**src/rtl/constants_2D.sv**
```systemverilog
// Shared mesh-NoC constants for the 2D router: flit/direction widths, port codes
// and the modulo-5 port increment used by arbitration.
package constants_2D;

  localparam int unsigned SIZE      = 8;
  localparam int unsigned BITS_DIR  = 3;
  localparam int unsigned NUM_PORTS = 5;
  localparam int unsigned SUM_W     = BITS_DIR + 1;

  typedef logic [SIZE-1:0]     flit_t;
  typedef logic [BITS_DIR-1:0] port_idx_t;

  typedef enum logic [BITS_DIR-1:0] {
    DIR_LOCAL = BITS_DIR'(0),
    DIR_NORTH = BITS_DIR'(1),
    DIR_SOUTH = BITS_DIR'(2),
    DIR_EAST  = BITS_DIR'(3),
    DIR_WEST  = BITS_DIR'(4)
  } dir_e;

  // (a + b) mod NUM_PORTS for port indices already in range
  function automatic port_idx_t port_add(input port_idx_t a, input port_idx_t b);
    logic [SUM_W-1:0] sum;
    sum = SUM_W'(a) + SUM_W'(b);
    if (sum >= SUM_W'(NUM_PORTS)) begin
      sum = sum - SUM_W'(NUM_PORTS);
    end
    return sum[BITS_DIR-1:0];
  endfunction

endpackage

```
**src/rtl/rr_arbiter5.sv**
```systemverilog
// Five-way round-robin arbiter: first requester at or after ptr, wrapping mod 5.
module rr_arbiter5
  import constants_2D::*;
(
  input  logic [NUM_PORTS-1:0] req,
  input  port_idx_t            ptr,
  output port_idx_t            gnt_idx_c,
  output logic                 gnt_vld_c
);

  port_idx_t cand;

  always_comb begin
    gnt_idx_c = '0;
    gnt_vld_c = 1'b0;
    cand      = '0;
    for (int unsigned i = 0; i < NUM_PORTS; i++) begin
      cand = port_add(ptr, BITS_DIR'(i));
      if (!gnt_vld_c && req[cand]) begin
        gnt_vld_c = 1'b1;
        gnt_idx_c = cand;
      end
    end
  end

endmodule

```
**src/rtl/router_2.sv**
```systemverilog
// Five-port mesh flit router: 1-entry buffers per input and output, one table
// lookup per cycle chosen round-robin. Optional trace output under ROUTER_TRACE_EN.
module router_2
  import constants_2D::*;
#(
  parameter int ID = 0
) (
  input  logic                      clk,
  input  logic                      reset,
  output logic [NUM_PORTS-1:0]      tx_req,
  input  logic [NUM_PORTS-1:0]      tx_ack,
  output logic [NUM_PORTS*SIZE-1:0] tx_data,
  input  logic [NUM_PORTS-1:0]      rx_req,
  output logic [NUM_PORTS-1:0]      rx_ack,
  input  logic [NUM_PORTS*SIZE-1:0] rx_data,
  output logic [SIZE-1:0]           table_addr,
  input  logic [BITS_DIR-1:0]       table_data
);

  if (ID < 0) begin : g_id_check
    $error("router_2: ID must be non-negative");
  end

  logic [NUM_PORTS-1:0] in_valid;
  logic [NUM_PORTS-1:0] out_valid;
  flit_t                in_data  [NUM_PORTS];
  flit_t                out_data [NUM_PORTS];
  port_idx_t            rr;

  port_idx_t gnt_idx;
  logic      gnt_vld;
  flit_t     sel_flit;
  logic      do_fwd;
  logic      do_drop;

  rr_arbiter5 u_arb (
    .req       (in_valid),
    .ptr       (rr),
    .gnt_idx_c (gnt_idx),
    .gnt_vld_c (gnt_vld)
  );

  // Forward only into an output that was empty at the start of the cycle, so an
  // output never frees and refills on the same edge.
  always_comb begin
    sel_flit   = in_data[gnt_idx];
    table_addr = gnt_vld ? sel_flit : '0;
    do_fwd     = 1'b0;
    do_drop    = 1'b0;
    if (gnt_vld) begin
      if (table_data > port_idx_t'(DIR_WEST)) begin
        do_drop = 1'b1;
      end else if (!out_valid[table_data]) begin
        do_fwd = 1'b1;
      end
    end
  end

  assign tx_req = out_valid;
  assign rx_ack = ~in_valid & {NUM_PORTS{~reset}};

  always_comb begin
    tx_data = '0;
    for (int unsigned p = 0; p < NUM_PORTS; p++) begin
      tx_data[p*SIZE +: SIZE] = out_data[p];
    end
  end

  always_ff @(posedge clk or posedge reset) begin
    if (reset) begin
      in_valid  <= '0;
      out_valid <= '0;
      rr        <= '0;
      for (int unsigned p = 0; p < NUM_PORTS; p++) begin
        in_data[p]  <= '0;
        out_data[p] <= '0;
      end
    end else begin
      for (int unsigned p = 0; p < NUM_PORTS; p++) begin
        if (rx_req[p] && !in_valid[p]) begin
          in_valid[p] <= 1'b1;
          in_data[p]  <= rx_data[p*SIZE +: SIZE];
        end
        if (out_valid[p] && tx_ack[p]) begin
          out_valid[p] <= 1'b0;
          out_data[p]  <= '0;
        end
      end
      if (do_fwd) begin
        out_valid[table_data] <= 1'b1;
        out_data[table_data]  <= sel_flit;
        in_valid[gnt_idx]     <= 1'b0;
        rr                    <= port_add(gnt_idx, BITS_DIR'(1));
      end
      if (do_drop) begin
        in_valid[gnt_idx] <= 1'b0;
        rr                <= port_add(gnt_idx, BITS_DIR'(1));
      end
    end
  end

`ifdef ROUTER_TRACE_EN
  always_ff @(posedge clk) begin
    if (!reset && do_fwd) begin
      $display("router %0d: in %0d -> out %0d flit %02h", ID, gnt_idx, table_data, sel_flit);
    end
    if (!reset && do_drop) begin
      $display("router %0d: drop in %0d flit %02h", ID, gnt_idx, sel_flit);
    end
  end
`else
`endif

endmodule

```
**config.mk**
```make
export PLATFORM = asap7
export DESIGN_NAME = router_2
export DESIGN_NICKNAME = d
export VERILOG_FILES = /design/src/rtl/constants_2D.sv /design/src/rtl/rr_arbiter5.sv /design/src/rtl/router_2.sv
export SDC_FILE = /design/constraint.sdc
export NUM_CORES = 1
export LEC_CHECK = 0
export BUFFER_PORTS_ARGS = -buffer_cell BUFx2_ASAP7_75t_R
export CORE_ASPECT_RATIO = 0.9
export CORE_MARGIN = 1.5
export CORE_UTILIZATION = 59
export CORNER = WC
export CTS_BUF_LIST = BUFx4_ASAP7_75t_R
export CTS_CLUSTER_SIZE = 24
export DETAILED_ROUTE_END_ITERATION = 10
export PLACE_DENSITY = 0.84
export SETUP_SLACK_MARGIN = 30.0
export SLEW_MARGIN = 20
export SYNTH_ARGS = -nofsm -noshare
export SYNTH_HDL_FRONTEND = slang
export SYNTH_SLANG_ARGS = --single-unit
export TNS_END_PERCENT = 100
```
**constraint.sdc**
```tcl
# times in ps, capacitances in fF
create_clock -name clk -period 760 [get_ports clk]
set_input_delay 76 -clock clk [delete_from_list [all_inputs] [get_ports clk]]
set_output_delay 76 -clock clk [all_outputs]
set_load 1 [all_outputs]
```
# Yosys cells after proc, flatten, opt, wreduce, memory -nomap -nowiden
# Cells that the tools add are included.
# word_totals
ff_bits	93
in_bits	55
output_inout_bits	58
elab_cells	144
# op_classes
addsub	11
magnitude_cmp	19
n_mux	65
n_bitwise	9
reduce_logical	27
# ops
cell	n
8-bit two-way mux	9
40-bit bitwise mux	1
40-bit two-way mux	1
3-bit two-way mux	13
3-bit by 4-bit < comparator with 1-bit output, second input constant	7
1-bit two-way mux	28
8-bit binary-select mux with 3-bit select	1
8-bit demux with 3-bit select	1
4-bit by 3-bit >= comparator with 1-bit output, second input constant	5
1-bit binary-select mux with 3-bit select	6
3-bit subtractor, second input constant	6
1-bit logical AND	17
5-bit bitwise AND	3
5-bit two-way mux	3
5-bit NOT	2
1-bit zero test	9
3-bit by 1-bit adder with 4-bit output, second input constant	2
3-bit by 2-bit adder with 4-bit output, second input constant	2
4-bit >= comparator, second input constant	2
3-bit NOT with 4-bit output	2
1-bit demux with 3-bit select	2
3-bit by 1-bit >= comparator with 1-bit output, second input constant	2
5-bit bitwise OR	1
3-bit by 3-bit adder with 4-bit output, second input constant	1
other kinds (5)	5

# Depth between registers and ports, before layout
# Gate-level depths: netlist of run 1.
# depth
depth_word	26
depth_mapped	14
depth_no_buf	10

# Modules after synthesis
# A second synthesis of run 1 with hierarchy kept.
# hier_totals
hier_cells	592
area_unflattened_um2	81.342
# modules_own_cells
module	instances	cells_per_inst	area_each_um2	seq_area_each_um2
router_2	1	485	70.028	35.254
rr_arbiter5	1	107	11.314	0.000

# Worst setup path before layout of run 1
# OpenSTA, ideal clock, no wires.
# synth_path
kind	input to output
start	input reset
end	output rx_ack[0]
t_arrival_ps	653.4
required_time_ps	684.0
slack_ps	30.6
stages	2
n_path_buf	0
cell_sequence	INVx1 -> AND2x2
# synth_between
elab_chain_len	2
# synth_rtl
element	line_no	text
start, declared	router_2.sv:9	input logic reset,
1-bit NOT	router_2.sv:60	assign rx_ack = ~in_valid & {NUM_PORTS{~reset}};
5-bit bitwise AND	router_2.sv:60	
end, declared	router_2.sv:14	output logic [NUM_PORTS-1:0] rx_ack,
# No other way between the ends.

# Final worst setup path of run 1
# layout_path
start	register rr[0]
end	output table_addr[6]
# layout_between
elab_chain_len	22
word_cells_on_any_way	52
classes_between	add/sub (9); order compare (5); mux (29); bitwise (1); reduce/logical (8)
# layout_rtl
element	line_no	text
start, declared	router_2.sv:28	port_idx_t rr;
start signal, assigned	router_2.sv:93	rr <= port_add(gnt_idx, BITS_DIR'(1));
start signal, assigned	router_2.sv:97	rr <= port_add(gnt_idx, BITS_DIR'(1));
branches (longest 21 deep; another with 3-bit by 1-bit adder with 4-bit output)	-	
8-bit two-way mux (*)	router_2.sv:47	table_addr = gnt_vld ? sel_flit : '0;
end, declared	router_2.sv:16	output logic [SIZE-1:0] table_addr,
# Mark *: on every way between the ends. The select of a mux whose other input is x is not followed.

==> key figures, run 1 <==
Floorplan
  – Standard cell core area: roughly 150 um^2
  – I/O Pins: about 110
  – Total die area: 231 um^2
  – FP Rows: 42
  – Starting density of the core: 0.605
  – Die width: roughly 16 um
  – Overall die height: ~15 um

Critical path
  – CP Data Required Time: roughly 700 ps
  – Worst setup SP type: flip-flop
  – Worst endpoint data arrival time: 799 ps
  – Highest net fanout along the worst path: 10
  – CP Capture Type: output pin
  – Start-to-end type of the worst setup path: reg -> out

Logic synthesis
  – Area leader, netlist: DFFASRHQNx1
  – Share of the yosys chip area belonging to registers: 0.401
  – Cell area after synthesis: roughly 88 um^2
  – Post-synthesis register bit count: 93
  – Area fraction of the dominant cell type after synthesis: 0.401
  – Netlist cell types: 50
  – Synthesis warning total: 1
  – Fraction of synthesis flops using an asynchronous set or reset pin: 1.00
  – Post-Syn Instances: around 630
  – Most used DFF post-synth: DFFASRHQNx1
  – Cell types occupying the most area after synthesis: DFFASRHQNx1 40%, NAND2x1 6.8%, AND2x2 5.9%
  – Average footprint of a synthesized cell: between 0.1 and 0.15 um^2

Clock network
  – Clock edge transition at the registers on the reported setup and hold paths: between 40 and 50 ps
  – H-tree depth: 3
  – Number of clock sinks: 93
  – Root Buffer: BUFx4
  – Insertion delay to the later sink of the worst-skew pair: between 90 and 100 ps
  – TritonCTS clock tree: built
  – Longest Clk Path Bufs: 2
  – Total clock buffers created by CTS: 9

Drt
  – DRC violation total after the first TritonRoute iteration: 303
  – WL/cell: about 2.3 um
  – Post-route ant nets: 0
  – Post-DR vias/cell: about 7.5
  – Overall via count from detail_route: 6846
  – 1st-pass router iterations: 4
  – Detailed-route DRC error count: 0
  – Wirelength, routed: 2.08 mm

Place
  – DP Area: roughly 98 um^2
  – HPWL after detailed placement: about 1.6 mm
  – Routability cong.: roughly 0.60
  – PortBufs: 112
  – Cell Count Post-Placement: 878

Power
  – Power Dens Cells: around 8600 nW/um^2
  – IR drop worst, VDD: between 0.003 and 0.004 V
  – Leakage component of the power: between 1000 and 1500 nW

Global routing
  – Wire length of the first global-routing pass: between 3 and 4 mm
  – Via count of the first global-routing pass: ~6000
  – Global route total overflow: 0
  – All-Layer GR Usage: 0.107
  – Pin count of the biggest net entering global routing: 38

Finish
  – Non-filler cells, final: ~910
  – Core Util, Final: 0.703
  – Design area: ~100 um^2
  – Synthesis-to-finish area growth: 16.2%
  – Ratio of cells with drive above 1 in the final layout: 0.447
  – ANT cells: 0
  – Net count of the finished layout: about 900

STA
  – Final Hold Violating Endpoints: 0
  – Setup TNS Final: -874 ps
  – Setup repair after global routing missed its margin: yes
  – Actual transition at the worst max-transition pin: 231 ps
  – Time the worst path needs with I/O delays and setup: just under 900 ps
  – Number of endpoints failing setup at the final stage: 8
  – Worst setup skew after layout: roughly 8.0 ps
  – Achievable frequency: roughly 1100 MHz
  – Max-slew violation count: 0
  – Worst rel slew slack: 0.279
  – Fin worst setup slack: -115 ps
  – Period utilisation layout: 1.15

Run status
  – Failing checks: setup timing
  – Status: finished with violations

Worst hold path
  – Worst Hold Class: in -> async

Run
  – Number of maximum-capacitance violations: 0
-- cells in the mapped netlist (all sizes together) (4+ instances only) --
cell	number
OR2	4
AND3	18
AND2	62
OR3	8
OR4	10
AO221	4
AOI21	5
OA211	4
AO32	44
BUF	70
NOR2	7
DFFASRHQN	93
OA21	49
OA31	8
OAI21	16
AO211	4
AO31	8
NAND2	68
AND4	14
AO21	31
INV	79
-- state kept, by name, summed over array words and instances (netlist names) --
signal,count
rr,3
in_data,40
tx_data,40
in_valid,5
tx_req,5
-- cell type report --
type,instances,area (um^2)
tie,93,4.07
timing repair buffer,166,13.1
fill,676,43.1
clock inverter,7,0.510
inverter,79,3.54
tap,84,2.45
sequential,93,35.3
multi-input combinational,383,42.2
clock buffer,9,0.919
-- per-layer routing --
layer  part of all wire  vias to the layer above  global-route usage  routed length [um]
M7                    0                        -                   0                   0
M6                    0                        0                   0                   0
M5                0.046                        0              0.0300                  95
M4                 0.15                       93              0.0393                 320
M3                 0.47                      670               0.204                 988
M2                 0.33                     3644               0.251                 677
M1                    -                     2439                   -                   -
-- path summary, 6_finish.rpt --
path / slack, ps / cells after the start / end / start
worst max register to register: 11 / 15 / tx_data[31]$_DFF_PP0_ / rr[2]$_DFFE_PP0P_
max in group asynchronous: 575 / 3 / in_data[32]$_DFFE_PP0P_ / reset
worst min-delay path: 2 / 2 / in_data[1]$_DFFE_PP0P_ / reset
worst min register to register: 84 / 1 / tx_req[3]$_DFF_PP0_ / tx_req[3]$_DFF_PP0_
min in group clk: 5 / 3 / in_valid[4]$_DFF_PP0_ / rx_req[4]
worst max-delay path: -115 / 13 / table_addr[6] / rr[0]$_DFFE_PP0P_
-- cells in the final DEF (no fill, tap or decap), types with 4 or more instances in the layout --
cell type,n
NAND2x2,5
AND4x1,9
BUFx6f,9
AND3x1,16
AND2x2,59
BUFx3,10
DFFASRHQNx1,93
INVx2,7
TIEHIx1,93
OA21x2,49
NAND2x1,63
OAI21x1,16
AO31x2,8
OR3x2,4
AOI21x1,5
OR4x2,4
AO21x2,13
OA31x2,8
AND4x2,5
OR3x1,4
AO21x1,18
INVx1,75
OA211x2,4
BUFx4,9
AO211x2,4
OR4x1,6
AO32x1,44
BUFx2,145
NOR2x1,4
-- repair_timing --
item                                    in CTS  in global routing
hold endpoints to repair                     5                  0
endpoints found under the setup margin      32                 48
gates cloned                                 1                  0
hold buffers                                 5                  0
gates resized for setup                      6                 22
pin swaps                                    0                  3
setup buffers                                3                 11
-- where the power goes --
group | internal [W] | leakage (nW) | switching (W)
clock | 0.0000196 | 22.3 | 0.0000380
combinational | 0.000302 | 772 | 0.000301
sequential | 0.000184 | 228 | 0.0000326
-- stage by stage --
step,total power [W],setup slack [ps],hold WS [ps]
2_1_floorplan,0.000705,30.6,68.0
3_3_place_gp,0.000771,0.335,82.0
3_5_place_dp,0.000780,-11.7,83.7
4_1_cts,0.000845,-106,2.32
5_1_grt,0.000906,-143,0.0661
6_report,0.000877,-115,1.97
-- cells by family after synthesis --
family,share of synthesized area
buffers and inverters,0.126
flip-flops,0.401
other,0.000498
adder cells (fa/ha/maj),0.00149
XOR/XNOR,0.00548
AND/OR/NAND/NOR,0.204
AO/OA/AOI/OAI,0.261
-- worst max-delay path, cell delays in order, from the launching register on --
cell and delay (ps):
DFFASRHQNx1 111, BUFx2 60, AND2x2 48, AO32x1 60, AOI211x1 53, BUFx2 46
AND4x2 50, AO21x1 33, AOI211x1 39, BUFx5 62, OAI21x1 16, AO21x2 45
AND3x1 42, BUFx2 31
Power figures use the tool's default switching activity.
==> run 2, diff against run 1 <==
--- a/config.mk
+++ b/config.mk
@@ -7,7 +7,7 @@
 export LEC_CHECK = 0
 export BUFFER_PORTS_ARGS = -buffer_cell BUFx2_ASAP7_75t_R
 export CORE_ASPECT_RATIO = 0.9
-export CORE_MARGIN = 1.5
+export CORE_MARGIN = 1
 export CORE_UTILIZATION = 59
 export CORNER = WC
 export CTS_BUF_LIST = BUFx4_ASAP7_75t_R
==> constraint.sdc (replaced) <==
# times in ps, capacitances in fF
create_clock -name clk -period 760 [get_ports clk]
set_input_delay 190 -clock clk [delete_from_list [all_inputs] [get_ports clk]]
set_output_delay 190 -clock clk [all_outputs]
set_load 1 [all_outputs]
==> run 2 against run 1 <==
Global-route usage increased by 1.6 points. The flow still finishes with violations (setup timing). Final area increased by 1.7%. First-iteration DRC count decreased by 26%. Critical endpoint is now table_addr[7]. Count of clock-buffer cells in the layout unchanged. Final cell count increased by 3.2%. Non-clock buffer count increased by 28. Clock skew increased by 0.78 ps. Routed wire length decreased by 2.0%.
==> key figures, run 2 (synthesized netlist as in run 1, its figures left out) <==
Global routing
  – M4 demand-to-capacity share in global routing: 0.0476
  – M2 Resource Use GR: 0.279
  – M3 routing resource usage after global routing: 0.241
  – Wire length of the first global-routing pass: 3.16 mm
  – Pin count of the biggest net entering global routing: 42
  – Busiest grt layer: M2
  – Via count of the first global-routing pass: ~6300
  – Global route total overflow: 0
  – All-Layer GR Usage: 0.122

Clock network
  – Root Buffer: BUFx4
  – TritonCTS clock tree: built
  – Total clock buffers created by CTS: 9
  – Insertion delay to the later sink of the worst-skew pair: around 99 ps
  – H-tree depth: 3
  – Hold-fix buffer count after cts: 0
  – Longest Clk Path Bufs: 2
  – Number of clock sinks: 93
  – Clock edge transition at the registers on the reported setup and hold paths: 42 ps

STA
  – Achievable frequency: ~1000 MHz
  – Final Hold Violating Endpoints: 0
  – Time the worst path needs with I/O delays and setup: 974 ps
  – Worst rel slew slack: 0.282
  – Actual transition at the worst max-transition pin: around 230 ps
  – Setup TNS Final: -1680 ps
  – Period utilisation layout: 1.28
  – Worst setup skew after layout: roughly 9 ps
  – Max-slew violation count: 0
  – Setup repair after global routing missed its margin: yes
  – Number of endpoints failing setup at the final stage: 8
  – Fin worst setup slack: -214 ps

Critical path
  – Worst endpoint data arrival time: 784 ps
  – CP Data Required Time: around 570 ps
  – FF-to-FF Start: rr[2]$_DFFE_PP0P_
  – Highest net fanout along the worst path: 16
  – CP Capture Type: output pin
  – Start-to-end type of the worst setup path: reg -> out
  – Crit path launch: rr[1]$_DFFE_PP0P_
  – Worst setup SP type: flip-flop

Floorplan
  – FP Rows: 42
  – Standard cell core area: 145 um^2
  – I/O Pins: 113
  – Die width: 14.9 um
  – Total die area: between 200 and 250 um^2
  – Starting density of the core: 0.605
  – Overall die height: 13.6 um

Place
  – HPWL after detailed placement: between 1.5 and 2 mm
  – Routability cong.: ~0.60
  – PortBufs: 112

Drt
  – DRC violation total after the first TritonRoute iteration: approximately 220
  – Detailed-route DRC error count: 0
  – Wirelength, routed: 2.04 mm
  – Wire length the detailed router placed on M2: about 650 um
  – M3 layer wire length in the routed design: roughly 1000 um
  – Post-DR vias/cell: about 7.4
  – WL/cell: roughly 2.2 um
  – M4 routed WL: between 300 and 400 um
  – 1st-pass router iterations: 4
  – Post-route ant nets: 0
  – Overall via count from detail_route: between 6000 and 7000

Finish
  – Number of filler instances in the final layout: between 700 and 800
  – Net count of the finished layout: between 900 and 1000
  – Ratio of cells with drive above 1 in the final layout: 0.451
  – Synthesis-to-finish area growth: 18.2%
  – Most frequent cells in the layout: 159 x BUFx2, 93 x DFFASRHQNx1, 93 x TIEHIx1, 76 x INVx1, 68 x NAND2x1
  – ANT cells: 0
  – Commonest non-fill, non-tap cell in the layout: BUFx2

Power
  – Final Power: between 0.0009 and 0.001 W
  – Leakage component of the power: ~1100 nW
  – IR drop worst, VDD: slightly below 0.003 V
  – Power Dens Cells: 8770 nW/um^2

Worst hold path
  – Hold path startpoint: tx_req[4]$_DFF_PP0_
  – Worst Hold Class: reg -> reg

Run status
  – Failing checks: setup timing
  – Status: finished with violations

Run
  – Number of maximum-capacitance violations: 0
==> run 2: repair_timing <==
item                       4_1_cts  5_1_grt
gates cloned                     1        3
gates resized for setup          3       15
pin swaps                        2        2
setup endpoints to repair        8       45
setup buffers                    0        4
==> run 2: where the power goes <==
group,internal [W],switching [W]
sequential,0.000184,0.0000306
clock,0.0000196,0.0000384
combinational,0.000331,0.000307
total,0.000534,0.000376
==> run 2: worst max-delay path: stages (launching register included) <==
cell	delay, ps
DFFASRHQNx1	108
BUFx3	51
AND2x4	35
AO21x2	42
AND2x4	30
OA33x2	73
AND3x2	41
AO221x1	52
BUFx6f	40
OR4x2	68
AO21x2	38
AO21x2	46
AND3x1	31
BUFx3	29
==> run 2: worst paths after layout <==
check                           depth (start not counted)  slack (ps)                      to
worst max register to register                         13          43   tx_data[24]$_DFF_PP0_
worst min register to register                          1          83     tx_req[4]$_DFF_PP0_
worst max-delay path                                   13        -214           table_addr[7]
min in group asynchronous                               2         114  in_data[6]$_DFFE_PP0P_
max in group asynchronous                               3         442    tx_data[2]$_DFF_PP0_
worst min-delay path                                    1          83     tx_req[4]$_DFF_PP0_
==> run 2: layer usage <==
layer | up-vias | share of wire
M4 | 96 | 0.16
M2 | 3683 | 0.32
M6 | 0 | 0
M7 | - | 0
M5 | 2 | 0.040
M1 | 2505 | -
M3 | 696 | 0.48
==> run 2: area by class of cell <==
type / count / area (um^2) / area share
tie cells: 93 / 4.07 / 0.0392
clock inverters: 6 / 0.481 / 0.00463
well taps: 84 / 2.45 / 0.0236
flip-flops and latches: 93 / 35.3 / 0.340
inverters: 79 / 3.53 / 0.0340
clock buffers: 9 / 0.919 / 0.00885
multi-input cells: 385 / 42.0 / 0.404
repair buffers: 194 / 15.2 / 0.146
==> run 2: metrics by stage <==
step,hold slack [ps],utilization,area (um^2),std cells,worst slack (ps)
after floorplan,79.5,-,91.9,718,-68.0
after global placement,81.8,0.697,101,920,-87.1
after detailed placement,83.2,0.697,101,920,-100
after CTS,82.3,0.708,103,936,-213
after global routing,84.9,0.715,104,943,-236
final,82.9,0.715,104,943,-214
==> run 3, diff against run 2 <==
--- a/config.mk
+++ b/config.mk
@@ -13,6 +13,7 @@
 export CTS_BUF_LIST = BUFx4_ASAP7_75t_R
 export CTS_CLUSTER_SIZE = 24
 export DETAILED_ROUTE_END_ITERATION = 10
+export GPL_TIMING_DRIVEN = 0
 export PLACE_DENSITY = 0.84
 export SETUP_SLACK_MARGIN = 30.0
 export SLEW_MARGIN = 20
==> run 3 against run 2 <==
The run still ends with setup timing unresolved. Final area up 4.6%. Count of clock-buffer cells in the layout is the same. Via count is 0.90% lower. Global-route usage decreased by 0.15 points. Critical path depth is the same.
==> key figures, run 3 (synthesized netlist as in run 1, its figures left out) <==
Run status
  – Status: finished with violations
  – Failing checks: setup timing

Floorplan
  – Starting density of the core: 0.605
  – FP Rows: 42
  – Die width: roughly 15 um
  – Standard cell core area: roughly 150 um^2
  – I/O Pins: about 110
  – Total die area: ~200 um^2
  – Overall die height: 13.6 um

STA
  – Setup TNS Final: -2906 ps
  – Worst hold margin: around 83 ps
  – Final Hold Violating Endpoints: 0
  – Time the worst path needs with I/O delays and setup: 1016 ps
  – Worst setup skew after layout: ~7.5 ps
  – Max-slew violation count: 0
  – Setup repair after global routing missed its margin: yes
  – Worst rel slew slack: 0.601
  – Number of endpoints failing setup at the final stage: 39
  – Period utilisation layout: 1.34
  – Achievable frequency: 984 MHz
  – Fin worst setup slack: -256 ps
  – Actual transition at the worst max-transition pin: between 100 and 150 ps

Place
  – Routability cong.: ~0.58
  – HPWL after detailed placement: ~1.5 mm
  – PortBufs: between 100 and 150

Worst hold path
  – Worst Hold Class: reg -> reg

Clock network
  – Number of clock sinks: 93
  – TritonCTS clock tree: built
  – Insertion delay to the later sink of the worst-skew pair: around 98 ps
  – H-tree depth: 3
  – Longest Clk Path Bufs: 2
  – Root Buffer: BUFx4
  – Total clock buffers created by CTS: 9
  – Clock edge transition at the registers on the reported setup and hold paths: between 40 and 50 ps

Global routing
  – Pin count of the biggest net entering global routing: 43
  – Wire length of the first global-routing pass: around 3.1 mm
  – Via count of the first global-routing pass: roughly 6300
  – All-Layer GR Usage: 0.121
  – Global route total overflow: 0

Power
  – Power Dens Cells: just over 9000 nW/um^2
  – Leakage component of the power: about 1200 nW
  – IR drop worst, VDD: between 0.003 and 0.004 V

Drt
  – 1st-pass router iterations: 4
  – Detailed-route DRC error count: 0
  – Post-route ant nets: 0
  – Wirelength, routed: about 2.0 mm
  – WL/cell: 2.09 um
  – Post-DR vias/cell: 7.21
  – DRC violation total after the first TritonRoute iteration: 235
  – Overall via count from detail_route: 6919

Critical path
  – Worst setup SP type: flip-flop
  – CP Capture Type: output pin
  – CP Data Required Time: 570 ps
  – Worst endpoint data arrival time: approximately 830 ps
  – Highest net fanout along the worst path: 6
  – Start-to-end type of the worst setup path: reg -> out

Run
  – Number of maximum-capacitance violations: 0

Finish
  – ANT cells: 0
  – Net count of the finished layout: about 900
  – Ratio of cells with drive above 1 in the final layout: 0.465
  – Synthesis-to-finish area growth: 23.6%
  – Most frequent cells in the layout: 115 x BUFx2, 93 x DFFASRHQNx1, 93 x TIEHIx1, 76 x INVx1, 67 x NAND2x1
  – Commonest non-fill, non-tap cell in the layout: BUFx2
-- run 3: changes by cell type in the layout (fill, tap and decap cells not counted), moves of 3 or more --
cell	previous run	this run
BUFx2	159	115
BUFx6f	9	22
BUFx3	26	62
BUFx8	0	3
BUFx4f	0	3
-- run 3: final cells by class --
class                           count  area [um^2]
Buffer                             70         7.63
Sequential cell                    93         35.3
Inverter                           79         3.56
Clock inverter                      6        0.685
Multi-Input combinational cell    383         41.9
Timing Repair Buffer              143         12.2
Tap cell                           84         2.45
Fill cell                         739         36.5
Clock buffer                        9        0.919
Tie cell                           93         4.07
-- run 3: path summary, 6_finish.rpt --
path / from / to / slack [ps] / cells past startpoint
hold / removal: tx_req[3]$_DFF_PP0_ / tx_req[3]$_DFF_PP0_ / 83 / 1
max in group asynchronous: reset / in_data[23]$_DFFE_PP0P_ / 563 / 3
setup / recovery: rr[2]$_DFFE_PP0P_ / table_addr[0] / -256 / 13
hold reg to reg: tx_req[3]$_DFF_PP0_ / tx_req[3]$_DFF_PP0_ / 83 / 1
min in group asynchronous: reset / tx_data[24]$_DFF_PP0_ / 103 / 2
setup reg to reg: rr[2]$_DFFE_PP0P_ / tx_data[33]$_DFF_PP0_ / -65 / 16
-- run 3: worst max-delay path: stages (launching register included) --
cell and delay, ps:
DFFASRHQNx1 123, BUFx12 58, AND2x4 29, AO221x1 49, AO33x2 72, AOI211x1 27, AND4x2 67, AND4x1 52
AOI211x1 35, BUFx10 59, AO21x2 41, AO21x2 51, AND3x1 33, BUFx3 27
-- run 3: power breakdown --
group	leakage [nW]	total (W)	internal [W]	switching, W
Combinational	937	0.000740	0.000413	0.000326
Sequential	228	0.000213	0.000184	0.0000289
Clock	22.0	0.0000586	0.0000197	0.0000389
Total	1190	0.00101	0.000617	0.000394
-- run 3: metrics by stage --
step | util | area, um^2 | cells | setup WS [ps] | power (W)
3_5_place_dp | 0.710 | 103 | 914 | -153 | 0.000830
3_3_place_gp | 0.705 | 102 | 912 | -143 | 0.000820
2_1_floorplan | - | 91.9 | 718 | -68.0 | 0.000705
6_report | 0.748 | 109 | 960 | -256 | 0.00101
5_1_grt | 0.748 | 109 | 960 | -278 | 0.00104
4_1_cts | 0.738 | 107 | 947 | -247 | 0.000945
-- run 3: repair_timing --
item / CTS / global route
setup buffers: 16 / 13
cloned: 2 / 0
gates resized for setup: 29 / 21
endpoints found under the setup margin: 48 / 49
hold buffers: 0 / 0
pin swaps: 7 / 24
-- run 3: metal layers --
layer	vias up	global-route usage	routed length, um	share of wire
M7	-	0	0	0
M5	2	0.0365	82	0.041
M4	91	0.0313	271	0.14
M6	0	0	0	0
M3	598	0.238	954	0.48
M2	3696	0.288	694	0.35
M1	2532	-	-	-
